## src/rtl/cdb_arbiter_pkg.sv

```systemverilog
// Shared types and defaults for the Common Data Bus arbiter.
// Slot and broadcast payloads are sized by the CDB_* defaults below.
package cdb_arbiter_pkg;

  localparam int unsigned CDB_NUM_FU       = 5;
  localparam int unsigned CDB_NUM_ROB      = 8;
  localparam int unsigned CDB_NUM_PR       = 64;
  localparam int unsigned CDB_DATA_W       = 64;
  localparam int unsigned CDB_STARVE_LIMIT = 4;
  localparam int unsigned CDB_ROB_W        = $clog2(CDB_NUM_ROB);
  localparam int unsigned CDB_PR_W         = $clog2(CDB_NUM_PR);
  localparam int unsigned CDB_CNT_W        = $clog2(CDB_STARVE_LIMIT + 1);

  typedef struct packed {
    logic                  valid;
    logic [CDB_PR_W-1:0]   T_idx;
    logic [CDB_ROB_W-1:0]  ROB_idx;
    logic [CDB_DATA_W-1:0] result;
    logic [CDB_CNT_W-1:0]  wait_cnt;
  } CDB_SLOT_t;

  // Broadcast payload seen by RS wakeup, Map Table and ROB.
  typedef struct packed {
    logic                  valid;
    logic [CDB_PR_W-1:0]   T_idx;
    logic [CDB_ROB_W-1:0]  ROB_idx;
    logic [CDB_DATA_W-1:0] result;
  } CDB_OUT_t;

  // Distance of a ROB index from a reference, modulo the ROB size.
  function automatic logic [CDB_ROB_W-1:0] rob_dist(input logic [CDB_ROB_W-1:0] idx,
                                                     input logic [CDB_ROB_W-1:0] ref_idx);
    return idx - ref_idx;
  endfunction

endpackage

```

## src/rtl/cdb_age_select.sv

```systemverilog
// Picks one holding slot: starved slots first (lowest index), else the oldest by
// ROB age, ties to the lowest index. Purely combinational, one-hot grant.
module cdb_age_select
  import cdb_arbiter_pkg::*;
#(
  parameter int unsigned NUM_FU = CDB_NUM_FU,
  parameter int unsigned ROB_W  = CDB_ROB_W
) (
  input  logic [NUM_FU-1:0]            valid_i,
  input  logic [NUM_FU-1:0]            starve_i,
  input  logic [NUM_FU-1:0][ROB_W-1:0] age_i,
  output logic [NUM_FU-1:0]            grant_o
);

  localparam int unsigned KEY_W = ROB_W + 1;
  localparam int unsigned IDX_W = (NUM_FU > 1) ? $clog2(NUM_FU) : 1;

  logic [KEY_W-1:0] key;
  logic [KEY_W-1:0] best_key;
  logic [IDX_W-1:0] best_idx;
  logic             found;

  // Starved slots map to key 0; strict less-than keeps the lowest index on ties.
  always_comb begin
    grant_o  = '0;
    key      = '0;
    best_key = '1;
    best_idx = '0;
    found    = 1'b0;
    for (int i = 0; i < NUM_FU; i++) begin
      key = starve_i[i] ? KEY_W'(0) : {1'b1, age_i[i]};
      if (valid_i[i] && (!found || (key < best_key))) begin
        found    = 1'b1;
        best_key = key;
        best_idx = IDX_W'(i);
      end
    end
    if (found) begin
      grant_o[best_idx] = 1'b1;
    end
  end

endmodule

```

## src/rtl/cdb_arbiter.sv

```systemverilog
// Common Data Bus arbiter: one holding slot per FU, one registered broadcast per
// cycle, oldest-first with starvation override and rollback squash.
module cdb_arbiter
  import cdb_arbiter_pkg::*;
#(
  parameter int unsigned NUM_FU       = CDB_NUM_FU,
  parameter int unsigned NUM_ROB      = CDB_NUM_ROB,
  parameter int unsigned NUM_PR       = CDB_NUM_PR,
  parameter int unsigned DATA_W       = CDB_DATA_W,
  parameter int unsigned STARVE_LIMIT = CDB_STARVE_LIMIT
) (
  input  logic                                      clock,
  input  logic                                      reset,
  input  logic                                      en,
  input  logic                                      rollback_en,
  input  logic [$clog2(NUM_ROB)-1:0]                ROB_rollback_idx,
  input  logic [$clog2(NUM_ROB)-1:0]                diff_ROB,
  input  logic [$clog2(NUM_ROB)-1:0]                ROB_head_idx,
  input  logic [NUM_FU-1:0]                         fu_done,
  input  logic [NUM_FU-1:0][$clog2(NUM_PR)-1:0]     fu_T_idx,
  input  logic [NUM_FU-1:0][$clog2(NUM_ROB)-1:0]    fu_ROB_idx,
  input  logic [NUM_FU-1:0][DATA_W-1:0]             fu_result,
  output logic [NUM_FU-1:0]                         fu_stall,
  output logic                                      CDB_valid,
  output logic [$clog2(NUM_PR)-1:0]                 CDB_T_idx,
  output logic [$clog2(NUM_ROB)-1:0]                CDB_ROB_idx,
  output logic [DATA_W-1:0]                         CDB_result
);

  localparam int unsigned ROB_W = $clog2(NUM_ROB);
  localparam int unsigned CNT_W = $clog2(STARVE_LIMIT + 1);

  CDB_SLOT_t [NUM_FU-1:0] slot_q, slot_d;
  CDB_OUT_t               cdb_q, cdb_d;

  logic [NUM_FU-1:0]            slot_valid;
  logic [NUM_FU-1:0]            starve;
  logic [NUM_FU-1:0]            cand;
  logic [NUM_FU-1:0]            grant;
  logic [NUM_FU-1:0]            squash_slot;
  logic [NUM_FU-1:0]            squash_in;
  logic [NUM_FU-1:0]            slot_busy;
  logic [NUM_FU-1:0][ROB_W-1:0] age;

  // Per-slot age, starvation and rollback classification.
  always_comb begin
    slot_valid  = '0;
    starve      = '0;
    cand        = '0;
    squash_slot = '0;
    squash_in   = '0;
    age         = '0;
    for (int i = 0; i < NUM_FU; i++) begin
      slot_valid[i]  = slot_q[i].valid;
      age[i]         = rob_dist(slot_q[i].ROB_idx, ROB_head_idx);
      starve[i]      = (slot_q[i].wait_cnt == CNT_W'(STARVE_LIMIT));
      squash_slot[i] = rollback_en && slot_q[i].valid &&
                       (rob_dist(slot_q[i].ROB_idx, ROB_rollback_idx) <= diff_ROB);
      squash_in[i]   = rollback_en && fu_done[i] &&
                       (rob_dist(fu_ROB_idx[i], ROB_rollback_idx) <= diff_ROB);
      cand[i]        = en && slot_q[i].valid && !squash_slot[i];
    end
  end

  cdb_age_select #(
    .NUM_FU (NUM_FU),
    .ROB_W  (ROB_W)
  ) u_age_select (
    .valid_i  (cand),
    .starve_i (starve),
    .age_i    (age),
    .grant_o  (grant)
  );

  // A slot still occupied after this edge blocks its FU.
  assign slot_busy = slot_valid & ~squash_slot & ~grant;
  assign fu_stall  = en ? (slot_busy & ~squash_in) : slot_valid;

  // Slot update, counters and broadcast selection.
  always_comb begin
    slot_d = slot_q;
    cdb_d  = '0;
    if (en) begin
      for (int i = 0; i < NUM_FU; i++) begin
        if (grant[i]) begin
          cdb_d = '{valid:   1'b1,
                    T_idx:   slot_q[i].T_idx,
                    ROB_idx: slot_q[i].ROB_idx,
                    result:  slot_q[i].result};
        end
        if (grant[i] || squash_slot[i]) begin
          slot_d[i] = '0;
        end else if (slot_q[i].valid && !starve[i]) begin
          slot_d[i].wait_cnt = slot_q[i].wait_cnt + CNT_W'(1);
        end
        if (fu_done[i] && !squash_in[i] && !slot_busy[i]) begin
          slot_d[i] = '{valid:    1'b1,
                        T_idx:    fu_T_idx[i],
                        ROB_idx:  fu_ROB_idx[i],
                        result:   fu_result[i],
                        wait_cnt: '0};
        end
      end
    end
  end

  always_ff @(posedge clock) begin
    if (reset) begin
      slot_q <= '0;
      cdb_q  <= '0;
    end else begin
      slot_q <= slot_d;
      cdb_q  <= cdb_d;
    end
  end

  assign CDB_valid   = cdb_q.valid;
  assign CDB_T_idx   = cdb_q.T_idx;
  assign CDB_ROB_idx = cdb_q.ROB_idx;
  assign CDB_result  = cdb_q.result;

endmodule

```

## config.mk

```make
export PLATFORM = asap7
export DESIGN_NAME = cdb_arbiter
export DESIGN_NICKNAME = d
export VERILOG_FILES = /design/src/rtl/cdb_arbiter_pkg.sv /design/src/rtl/cdb_age_select.sv /design/src/rtl/cdb_arbiter.sv
export SDC_FILE = /design/constraint.sdc
export NUM_CORES = 1
export LEC_CHECK = 0
export ABC_AREA = 1
export BUFFER_PORTS_ARGS = -buffer_cell BUFx2_ASAP7_75t_R
export CAP_MARGIN = 25
export CORE_MARGIN = 1
export CORE_UTILIZATION = 45
export CORNER = BC
export CTS_BUF_LIST = BUFx8_ASAP7_75t_R
export CTS_CLUSTER_DIAMETER = 40
export DETAILED_ROUTE_END_ITERATION = 16
export PLACE_DENSITY_LB_ADDON = 0.25
export SLEW_MARGIN = 20
export SYNTH_ARGS = -nofsm -noshare
export SYNTH_HDL_FRONTEND = slang
export SYNTH_SLANG_ARGS = --single-unit
export TNS_END_PERCENT = 30
```

## constraint.sdc

```tcl
# times in ps, capacitances in fF
create_clock -name clock -period 810 [get_ports clock]
set_input_delay 0 -clock clock [delete_from_list [all_inputs] [get_ports clock]]
set_output_delay 0 -clock clock [all_outputs]
set_load 0.5 [all_outputs]
```

Yosys cells after proc, flatten, opt, wreduce, memory -nomap -nowiden

Cells that the tools add are included.
Widths: inputs -> output; s select.

Add/sub/neg operators: 20
Multiply operators: 0
Divide/modulo/power cells: 0
Magnitude comparators: 16
Eq/ne operators: 5
Shift-type cells: 0
Muxes and demuxes: 47
Bitwise logic cells: 7
Reductions and logical operators: 104

Operator list:

| kind                | count |
|---|---|
| $mux 74             | 10 |
| $mux 77             | 5 |
| $logic_and 1x1->1   | 50 |
| $sub 3x3->3         | 15 |
| $mux 4              | 9 |
| $mux 3              | 11 |
| $le 3x3->1          | 10 |
| $logic_not 1->1     | 24 |
| $reduce_and 2->1    | 10 |
| $lt 4x4->1          | 4 |
| $add 3x1->3 const B | 5 |
| $and 5x5->5         | 3 |
| $eq 3x3->1 const B  | 5 |
| $not 5->5           | 3 |
| $reduce_bool 3->1   | 5 |
| $mux 5              | 2 |
| $reduce_bool 2->1   | 5 |
| $logic_or 1x1->1    | 9 |
| $mux 1              | 7 |
| $lt 3x4->1 const B  | 1 |
| $mux 2              | 2 |
| $demux 1 s3         | 1 |
| $ge 3x1->1 const B  | 1 |
| $reduce_or 2->1     | 1 |
| $not 1->1           | 1 |

Bits in registers: 459
Latch bits: 0
Memory bits (writable): 0
ROM bits: 0
Input bits: 383
Output and inout bits: 79
Logic and storage cells: 228
Memories: 0

Depth between registers and ports, before layout

Gate-level depths: netlist (run 1).

Word-level depth: 33
Mapped depth: 40
Depth with buffers taken out: 37

Cells and area by module

Synthesis (run 1) repeated with hierarchy kept, for this count alone.

Cell total of the unflattened synthesis: 3261
Area, all modules: 396.561 µm²

Modules (own cells, without submodules):

| module         | times used | cells each | area an instance (µm²) | seq. area each (µm²) |
|---|---|---|---|---|
| cdb_arbiter    | 1          | 3082       | 379.649                | 133.844 |
| cdb_age_select | 1          | 179        | 16.913                 | 0.000 |

Worst setup path before layout (run 1)

Ideal clock, no wire load.

Path type: reg2reg
Start: reg slot_q[67] (netlist name)
End: reg slot_q[153] (netlist name)
Setup time: 15.1 ps
Arrival: 646.4 ps
Required time: 794.9 ps
Path slack: 148.5 ps
Cell stages (with the launch flop): 36
Path buffers: 2
Period minus slack after synthesis: 661.5 ps
Path through: DFFHQNx1 AND2x2 FAx1 INVx1 NOR2x1 AOI21x1 AOI21x1 OAI21x1 NOR2x2 INVx2 OAI21x1 AOI21x1 NAND2x2 NAND2x1 INVx2 AOI22x1 OAI21x1 AOI21x1 NAND2x1 NAND2x1 INVx2 AOI22x1 OAI21x1 AOI21x1 NAND2x1 NAND3x1 INVx1 NOR2x1 AOI21x1 OAI21x1 AOI21x1 AOI21x1 AND2x2 BUFx3 BUFx3 OA21x2

Cells in the longest elaborated chain, start to end: 33
Elaborated cells on any way between the ends: 50
Those cells by class: add/sub (2); order compare (7); mux (18); bitwise (2); reduce/logical (21)

Ends and longest elaborated chain:

| element                                              | line                  | text |
|---|---|---|
| start, declared                                      | cdb_arbiter.sv:33     | `CDB_SLOT_t [NUM_FU-1:0] slot_q, slot_d;` |
| start signal, assigned                               | cdb_arbiter.sv:112    | `slot_q <= slot_d;` |
| $sub 3x3->3                                          | cdb_arbiter_pkg.sv:33 | `return idx - ref_idx;` |
| $le 3x3->1                                           | cdb_arbiter.sv:58     | `(rob_dist(slot_q[i].ROB_idx, ROB_rollback_idx) <= diff_ROB);` |
| $logic_and 1x1->1                                    | cdb_arbiter.sv:57     | `squash_slot[i] = rollback_en && slot_q[i].valid &&` |
| $logic_not 1->1                                      | cdb_arbiter.sv:61     | `cand[i] = en && slot_q[i].valid && !squash_slot[i];` |
| $logic_and 1x1->1                                    | cdb_arbiter.sv:61     |  |
| $mux 4 / $mux 1 (equally long branches)              | cdb_age_select.sv:32  | `if (valid_i[i] && (!found \|\| (key < best_key))) begin` |
| $lt 4x4->1 / $logic_not 1->1 (equally long branches) | cdb_age_select.sv:32  |  |
| $logic_or 1x1->1                                     | cdb_age_select.sv:32  |  |
| [17 not listed]                                      | n/a                   |  |
| $demux 1 s3                                          | cdb_age_select.sv:39  | `grant_o[best_idx] = 1'b1;` |
| $mux 5 (*)                                           | cdb_age_select.sv:38  | `if (found) begin` |
| $not 5->5                                            | cdb_arbiter.sv:76     | `assign slot_busy = slot_valid & ~squash_slot & ~grant;` |
| $and 5x5->5                                          | cdb_arbiter.sv:76     |  |
| $logic_not 1->1                                      | cdb_arbiter.sv:96     | `if (fu_done[i] && !squash_in[i] && !slot_busy[i]) begin` |
| $logic_and 1x1->1                                    | cdb_arbiter.sv:96     |  |
| $reduce_bool 2->1 (no source line)                   | n/a                   |  |
| $reduce_and 2->1 (no source line)                    | n/a                   |  |

Every way passes the cells marked *; elsewhere a longest branch is shown, timed or not.
A chain may end at the register's enable or synchronous reset.

Worst setup path after layout (run 1)

Start: reg slot_q[67] (netlist name)
End: reg slot_q[160] (netlist name)

Same word-level chain as after synthesis.

==> out/qor.txt, run 1 <==
status: finished, violations left
failing checks: negative hold slack
row count: 107
P per Cell Area: 4381 mW/mm^2
GRT Overall Usage: 13.43%
Setup Skew: 5.775 ps
CTS tree: done
Syn Nets: 3472
Post-Place Setup Slack: 69.60 ps
global route overflow: 0
final setup violation count: 0
Post-DRT Antenna Nets: 0
largest family of logic cells by synthesized area: compound AO/OA/AOI/OAI gates
Critical Path End Type: register
Synth area leaders: DFFHQNx1 (35%), AOI21x1 (15%), NAND2x1 (11%)
post-synthesis simple-gate area fraction: 20.86%
# nets final: 5474
die area: 967.8 sq um
routed len/inst: 2.374 microns
H-tree Lvls: 2
sequential-to-total area share from yosys stat: 35.10%
Post-Synthesis Cells: 3074
Synth async-reset ratio: 0%
starting density of the core: 45.43%
Vias: 36950
vias in the first global route: 29610
max_cap viols: 0
diode count: 0
die width: 31.11 microns
Worst Hold Class: in2reg
Synth Register Bits: 459
Worst-Skew Late Latency: 71 ps
Num CTS Buffers: 55
post-synthesis adder-cell area fraction: 0.8373%
largest net degree at the start of global routing: 87
synthesized area per cell: 0.1241 sq um
startpoint types: register
Crit Path Class: reg2reg
Post-CTS Setup Inserts: 0
Initial DRC Count: 685
I/O pin count: 462
drt pass-1 iters: 4
Peak VDD IR: 1.677 mV
DRC: 0
biggest area consumer among synthesized cells: DFFHQNx1
# port buffers: 461
Tcrit/Tclk final: 96.77%
synthesis-to-layout area growth: 43.43%
XOR/XNOR Fraction of Synth Area: 2.233%
Max FO, Critical Path: 44
ys flop type: DFFHQNx1
max_slew headroom: 25.91%
M4 wire length: 1.617 mm
FMAX: 1.276 GHz
Worst Path Arrival: 848 ps
Least-Margin Pin Slew: 237.1 ps
setup ws final: 26.16 ps
count leader, synth: NAND2x1
Max clock buf depth: 3
post-synth top area share: 35.10%
# clock sinks: 459
routed wl M3: 6.413 mm
Pins Over Slew Limit: 0
Via density: 6.863
post-synthesis compound-gate area fraction: 30.79%
critical path's largest stage delay: 50 ps
CTS Root Cell: BUFx8
Routed M2 length: 4.255 mm
post-layout util: 65.17%
Pleak: 345.0 nW
Worst Path Buf+Inv: 8
clock-pin slew on the worst setup and hold paths: 12 ps
Core ar.: 839.3 sq um
first-pass GRT wire length: 16.37 mm
Top cell by count, worst path: AOI21x1
setup TNS: 0 ps
synth warn: 1
Die H: 31.11 microns
final WL: 12.78 mm
fin crit period: 783.8 ps
Final Hold Vio Count: 89
Crit path max-delay family: compound AO/OA/AOI/OAI gates
slowest cell on the critical path: DFFHQNx1
share of layout cells above drive strength 1: 48.85%
Hold Slack: -26.93 ps
post-DP HPWL: 7.296 mm
synth cell count leaders: NAND2x1 (489), AOI21x1 (487), DFFHQNx1 (459), INVx1 (440), AO21x1 (310)
Critical Path RT: 874 ps
Unique masters post-synth: 36
post-synthesis cell area: 381.3 sq um
placer congestion estimate: 0.5871
where the power goes:
part	switching [mW]	total, mW	internal [mW]
Combinational	0.384	0.700	0.316
Sequential	0.0263	0.943	0.917
Clock	0.338	0.752	0.414
Total	0.748	2.40	1.65
stage by stage:
step / cells / hold slack, ps / instance area, sq um / total power, mW
after floorplan: 3074 / 4.775 / 381.3 / 1.377
after CTS: 4483 / -56.59 / 480.5 / 2.277
after global routing: 5384 / -32.68 / 546.9 / 2.446
after detailed placement: 3638 / 18.04 / 411.4 / 1.482
final: 5384 / -26.93 / 546.9 / 2.396
after global placement: 3638 / 17.74 / 411.4 / 1.482
placed cells by master (no fill, tap or decap), drive strengths merged:
cell,count
OAI21,53
AO21,310
NAND3,6
OR2,8
OAI22,2
OA211,5
XOR2,45
OA22,45
NOR3,5
AOI22,4
AOI221,73
CKINVDC,2
XNOR2,8
OR4,33
AOI211,5
INV,469
AND5,5
BUF,2250
AND3,56
OR5,2
DFFHQN,459
AO22,2
NAND2,492
OA21,32
NOR2,218
AOI21,487
AND2,24
FA,15
MAJ,1
logic make-up (layout without fill, tap and decap cells):
kind of cell	after synthesis	in the layout
flip-flops	459	459
AO/OA/AOI/OAI	1018	1018
XOR/XNOR	53	53
adder cells (fa/ha/maj)	16	16
buffers and inverters	679	2721
AND/OR/NAND/NOR	849	849
worst register-to-register path: cells and delay by family (launching register included):
kind	cells	stage delay [ps]
flip-flops	1	50
AO/OA/AOI/OAI	16	296
adder cells (fa/ha/maj)	1	35
buffers and inverters	8	137
AND/OR/NAND/NOR	13	262
layer usage:
metal	share of wire, %	track usage, %	vias to the layer above
M4	13	3.684	459
M1	-	-	13940
M3	50	27.20	2935
M2	33	31.67	19620
M7	0	0.01726	-
M5	3.9	2.683	2
M6	0	0.09004	0
state kept, by name (all words and copies together) (netlist names):
signal / cells
slot_q: 385
CDB_result: 64
CDB_T_idx: 6
CDB_ROB_idx: 3
CDB_valid: 1
layout make-up:
cell class / instances / area, sq um
Inverter: 447 / 19.68
Clock buffer: 73 / 12.77
Sequential cell: 459 / 133.8
Multi-Input combinational cell: 1936 / 208.8
Tap cell: 268 / 7.815
Fill cell: 3831 / 292.4
Clock inverter: 24 / 1.764
Timing Repair Buffer: 2177 / 162.3
worst paths after layout:
kind | startpoint | to | slack, ps | cells past startpoint
worst max-delay path | slot_q[67]$_SDFFE_PP0P_ | slot_q[160]$_SDFFE_PP0P_ | 26 | 38
worst min-delay path | fu_result[137] | slot_q[166]$_SDFFE_PP0P_ | -27 | 5
worst max register to register | slot_q[67]$_SDFFE_PP0P_ | slot_q[160]$_SDFFE_PP0P_ | 26 | 38
worst min register to register | slot_q[317]$_SDFFE_PP0P_ | CDB_result[6]$_SDFF_PP0_ | 44 | 2
timing repair:
action	4_1_cts	5_1_grt
setup endpoints to repair	0	0
endpoints found under the hold margin	373	372
resized for setup	0	0
hold buffers	748	898
No activity file was read; power rests on OpenSTA's default activity.
==> run 2, diff against run 1 <==
--- a/config.mk
+++ b/config.mk
@@ -15,6 +15,7 @@
 export CTS_CLUSTER_DIAMETER = 40
 export DETAILED_ROUTE_END_ITERATION = 16
 export PLACE_DENSITY_LB_ADDON = 0.25
+export SETUP_SLACK_MARGIN = 30.0
 export SLEW_MARGIN = 20
 export SYNTH_ARGS = -nofsm -noshare
 export SYNTH_HDL_FRONTEND = slang
==> out/qor.txt, run 2 (synthesis gave the netlist of run 1 again) <==
Hold Path Sink: slot_q[166]$_SDFFE_PP0P_
Worst Path Buf+Inv: 8 (unchanged)
status: finished, violations left
critical path's largest stage delay: 50 ps (about the same)
routed wl M3: 6.419 mm (about the same)
Clock Power Share: 31.3% (about the same)
drt pass-1 iters: 6 (+2)
Worst Hold Class: in2reg
fin area: 548.6 sq um (+0.30%)
slowest cell on the critical path: DFFHQNx1
post-placement cell area: 411.4 sq um (unchanged)
Setup Skew: 4.975 ps (-0.7999 ps)
startpoint types: register
Seq pwr share: 39.3% (about the same)
# clock sinks: 459 (unchanged)
Post-DRT Antenna Nets: 0 (unchanged)
post-DP HPWL: 7.296 mm (unchanged)
Num CTS Buffers: 55 (unchanged)
Initial DRC Count: 687 (+0.29%)
Worst Path Arrival: 825 ps (-23 ps)
GRT Overall Usage: 13.43% (unchanged)
I/O pin count: 462 (unchanged)
Critical Path End Type: register
Critical Path Start: slot_q[67]$_SDFFE_PP0P_
first-pass GRT wire length: 16.37 mm (unchanged)
hold path depth: 5 (unchanged)
Pleak: 346.9 nW (+0.54%)
FMAX: 1.313 GHz (+3.0%)
CTS Root Cell: BUFx8
switch share: 31.20% (about the same)
H-tree Lvls: 2 (unchanged)
Biggest register: slot_q
Final Hold Vio Count: 85 (-4.5%)
routed len/inst: 2.372 microns (about the same)
min-delay src: fu_result[137]
failing checks: negative hold slack
most common library cell in the layout ignoring fill and taps: BUFx2
Peak VDD IR: 1.674 mV (-0.21%)
r2r setup slk: 49 ps (+22 ps)
Tcrit/Tclk final: 93.99% (-2.8 points)
clock-pin slew on the worst setup and hold paths: 12 ps (about the same)
Pins Over Slew Limit: 0 (unchanged)
Worst-Skew Late Latency: 70 ps (about the same)
number of flip-flops in the largest register: 385 (unchanged)
starting density of the core: 45.43% (unchanged)
Max clock buf depth: 3 (unchanged)
setup ws final: 48.64 ps (+22.48 ps)
die width: 31.11 microns (unchanged)
CTS tree: done
Hold Slack: -27.07 ps (-0.1370 ps)
M4 wire length: 1.663 mm (+2.8%)
global route overflow: 0 (unchanged)
Die H: 31.11 microns (unchanged)
diode count: 0 (unchanged)
final WL: 12.81 mm (+0.24%)
vias in the first global route: 29610 (unchanged)
row count: 107 (unchanged)
P per Cell Area: 4373 mW/mm^2 (-0.17%)
non-filler instance count after layout: 5402 (+0.33%)
Int Pwr: 1.650 mW (+0.16%)
setup TNS: 0 ps (unchanged)
post-placement cell count: 3638 (unchanged)
final setup violation count: 0 (unchanged)
Max FO, Critical Path: 44 (unchanged)
Routed M2 length: 4.227 mm (-0.66%)
Switch Pwr: 748.6 uW (about the same)
# nets final: 5492 (+0.33%)
commonest non-fill, non-tap cells in the layout: BUFx2 (2108), NAND2x1 (487), AOI21x1 (487)
max_slew headroom: 23.16% (-2.7 points)
Reg2Reg Depth: 38 (unchanged)
Combinational Power Share: 29.3% (about the same)
Via density: 6.863 (about the same)
synthesis-to-layout area growth: 43.86%
RR Endpoint: slot_q[160]$_SDFFE_PP0P_
share of layout cells above drive strength 1: 49.03% (+0.18 points)
Crit Path Class: reg2reg
fin crit period: 761.4 ps (-22.48 ps)
Critical Path RT: 874 ps (about the same)
placer congestion estimate: 0.5871 (unchanged)
FF-to-FF Start: slot_q[67]$_SDFFE_PP0P_
Crit path max-delay family: compound AO/OA/AOI/OAI gates
Post-Place Setup Slack: 69.60 ps (unchanged)
largest net degree at the start of global routing: 87 (unchanged)
RSZ-0062 raised after global routing: false
Least-Margin Pin Slew: 245.9 ps (+8.785 ps)
Vias: 37070 (+0.33%)
Post-CTS Resized: 0 (unchanged)
# port buffers: 461 (unchanged)
die area: 967.8 sq um (unchanged)
max_cap viols: 0 (unchanged)
DRC: 0 (unchanged)
Crit. path cell count: 38 (unchanged)
Core ar.: 839.3 sq um (unchanged)
-- run 2: cell types whose count changed in the layout (fill, tap and decap cells not counted) --
| cell | before | now |
|---|---|---|
| BUFx3 | 43 | 56 |
| BUFx2 | 2105 | 2108 |
| BUFx6f | 23 | 25 |
-- run 2: layout make-up --
cell class                      count  area, sq um
Fill cell                        3853        290.7
Inverter                          447        19.68
Clock buffer                       73        12.77
Tap cell                          268        7.815
Multi-Input combinational cell   1936        208.8
Clock inverter                     24        1.764
Timing Repair Buffer             2195        163.9
Sequential cell                   459        133.8
-- run 2: how the worst max path moves through the flow --
stage / endpoint / slack [ps]
2_1_floorplan: slot_q[153]$_SDFFE_PP0P_ / 148
3_3_place_gp: slot_q[158]$_SDFFE_PP0P_ / 80
3_5_place_dp: slot_q[260]$_SDFFE_PP0P_ / 70
4_1_cts: slot_q[82]$_SDFFE_PP0P_ / 48
5_1_grt: slot_q[160]$_SDFFE_PP0P_ / 25
6_report: slot_q[160]$_SDFFE_PP0P_ / 49
-- run 2: timing repair --
item | 4_1_cts | 5_1_grt
hold buffers | 748 | 901
setup buffers | 0 | 15
endpoints found under the hold margin | 373 | 372
endpoints found under the setup margin | 0 | 159
-- run 2: per-layer routing --
metal / vias to the layer above / GRT usage (%)
M1: 13970 / -
M2: 19560 / 31.67
M3: 3052 / 27.20
M4: 487 / 3.684
M5: 2 / 2.683
M6: 0 / 0.09004
M7: - / 0.01726
-- run 2: metrics by stage --
stage	power (mW)	utilization [%]	hold WS [ps]
after floorplan	1.377	-	4.775
after global placement	1.482	49.02	17.74
after detailed placement	1.482	49.02	18.04
after CTS	2.277	57.25	-56.59
after global routing	2.450	65.36	-32.69
final	2.399	65.36	-27.07
-- run 2: power groups by stage --
stage                     clock [mW]  sequential (mW)  combinational (mW)
after floorplan                    0            0.965               0.412
after global placement             0            0.968               0.513
after global routing           0.778            0.945               0.727
after detailed placement           0            0.969               0.513
after CTS                      0.744            0.943               0.590
final                          0.752            0.943               0.704
-- run 2: worst reg2reg max path, delay by kind of cell (launching register included) --
family,cells,stage delay (ps)
buffers and inverters,8,160
DFF,1,50
AOI/OAI and AO/OA,17,267
adders and majority gates,1,35
and+or+nand+nor,12,244
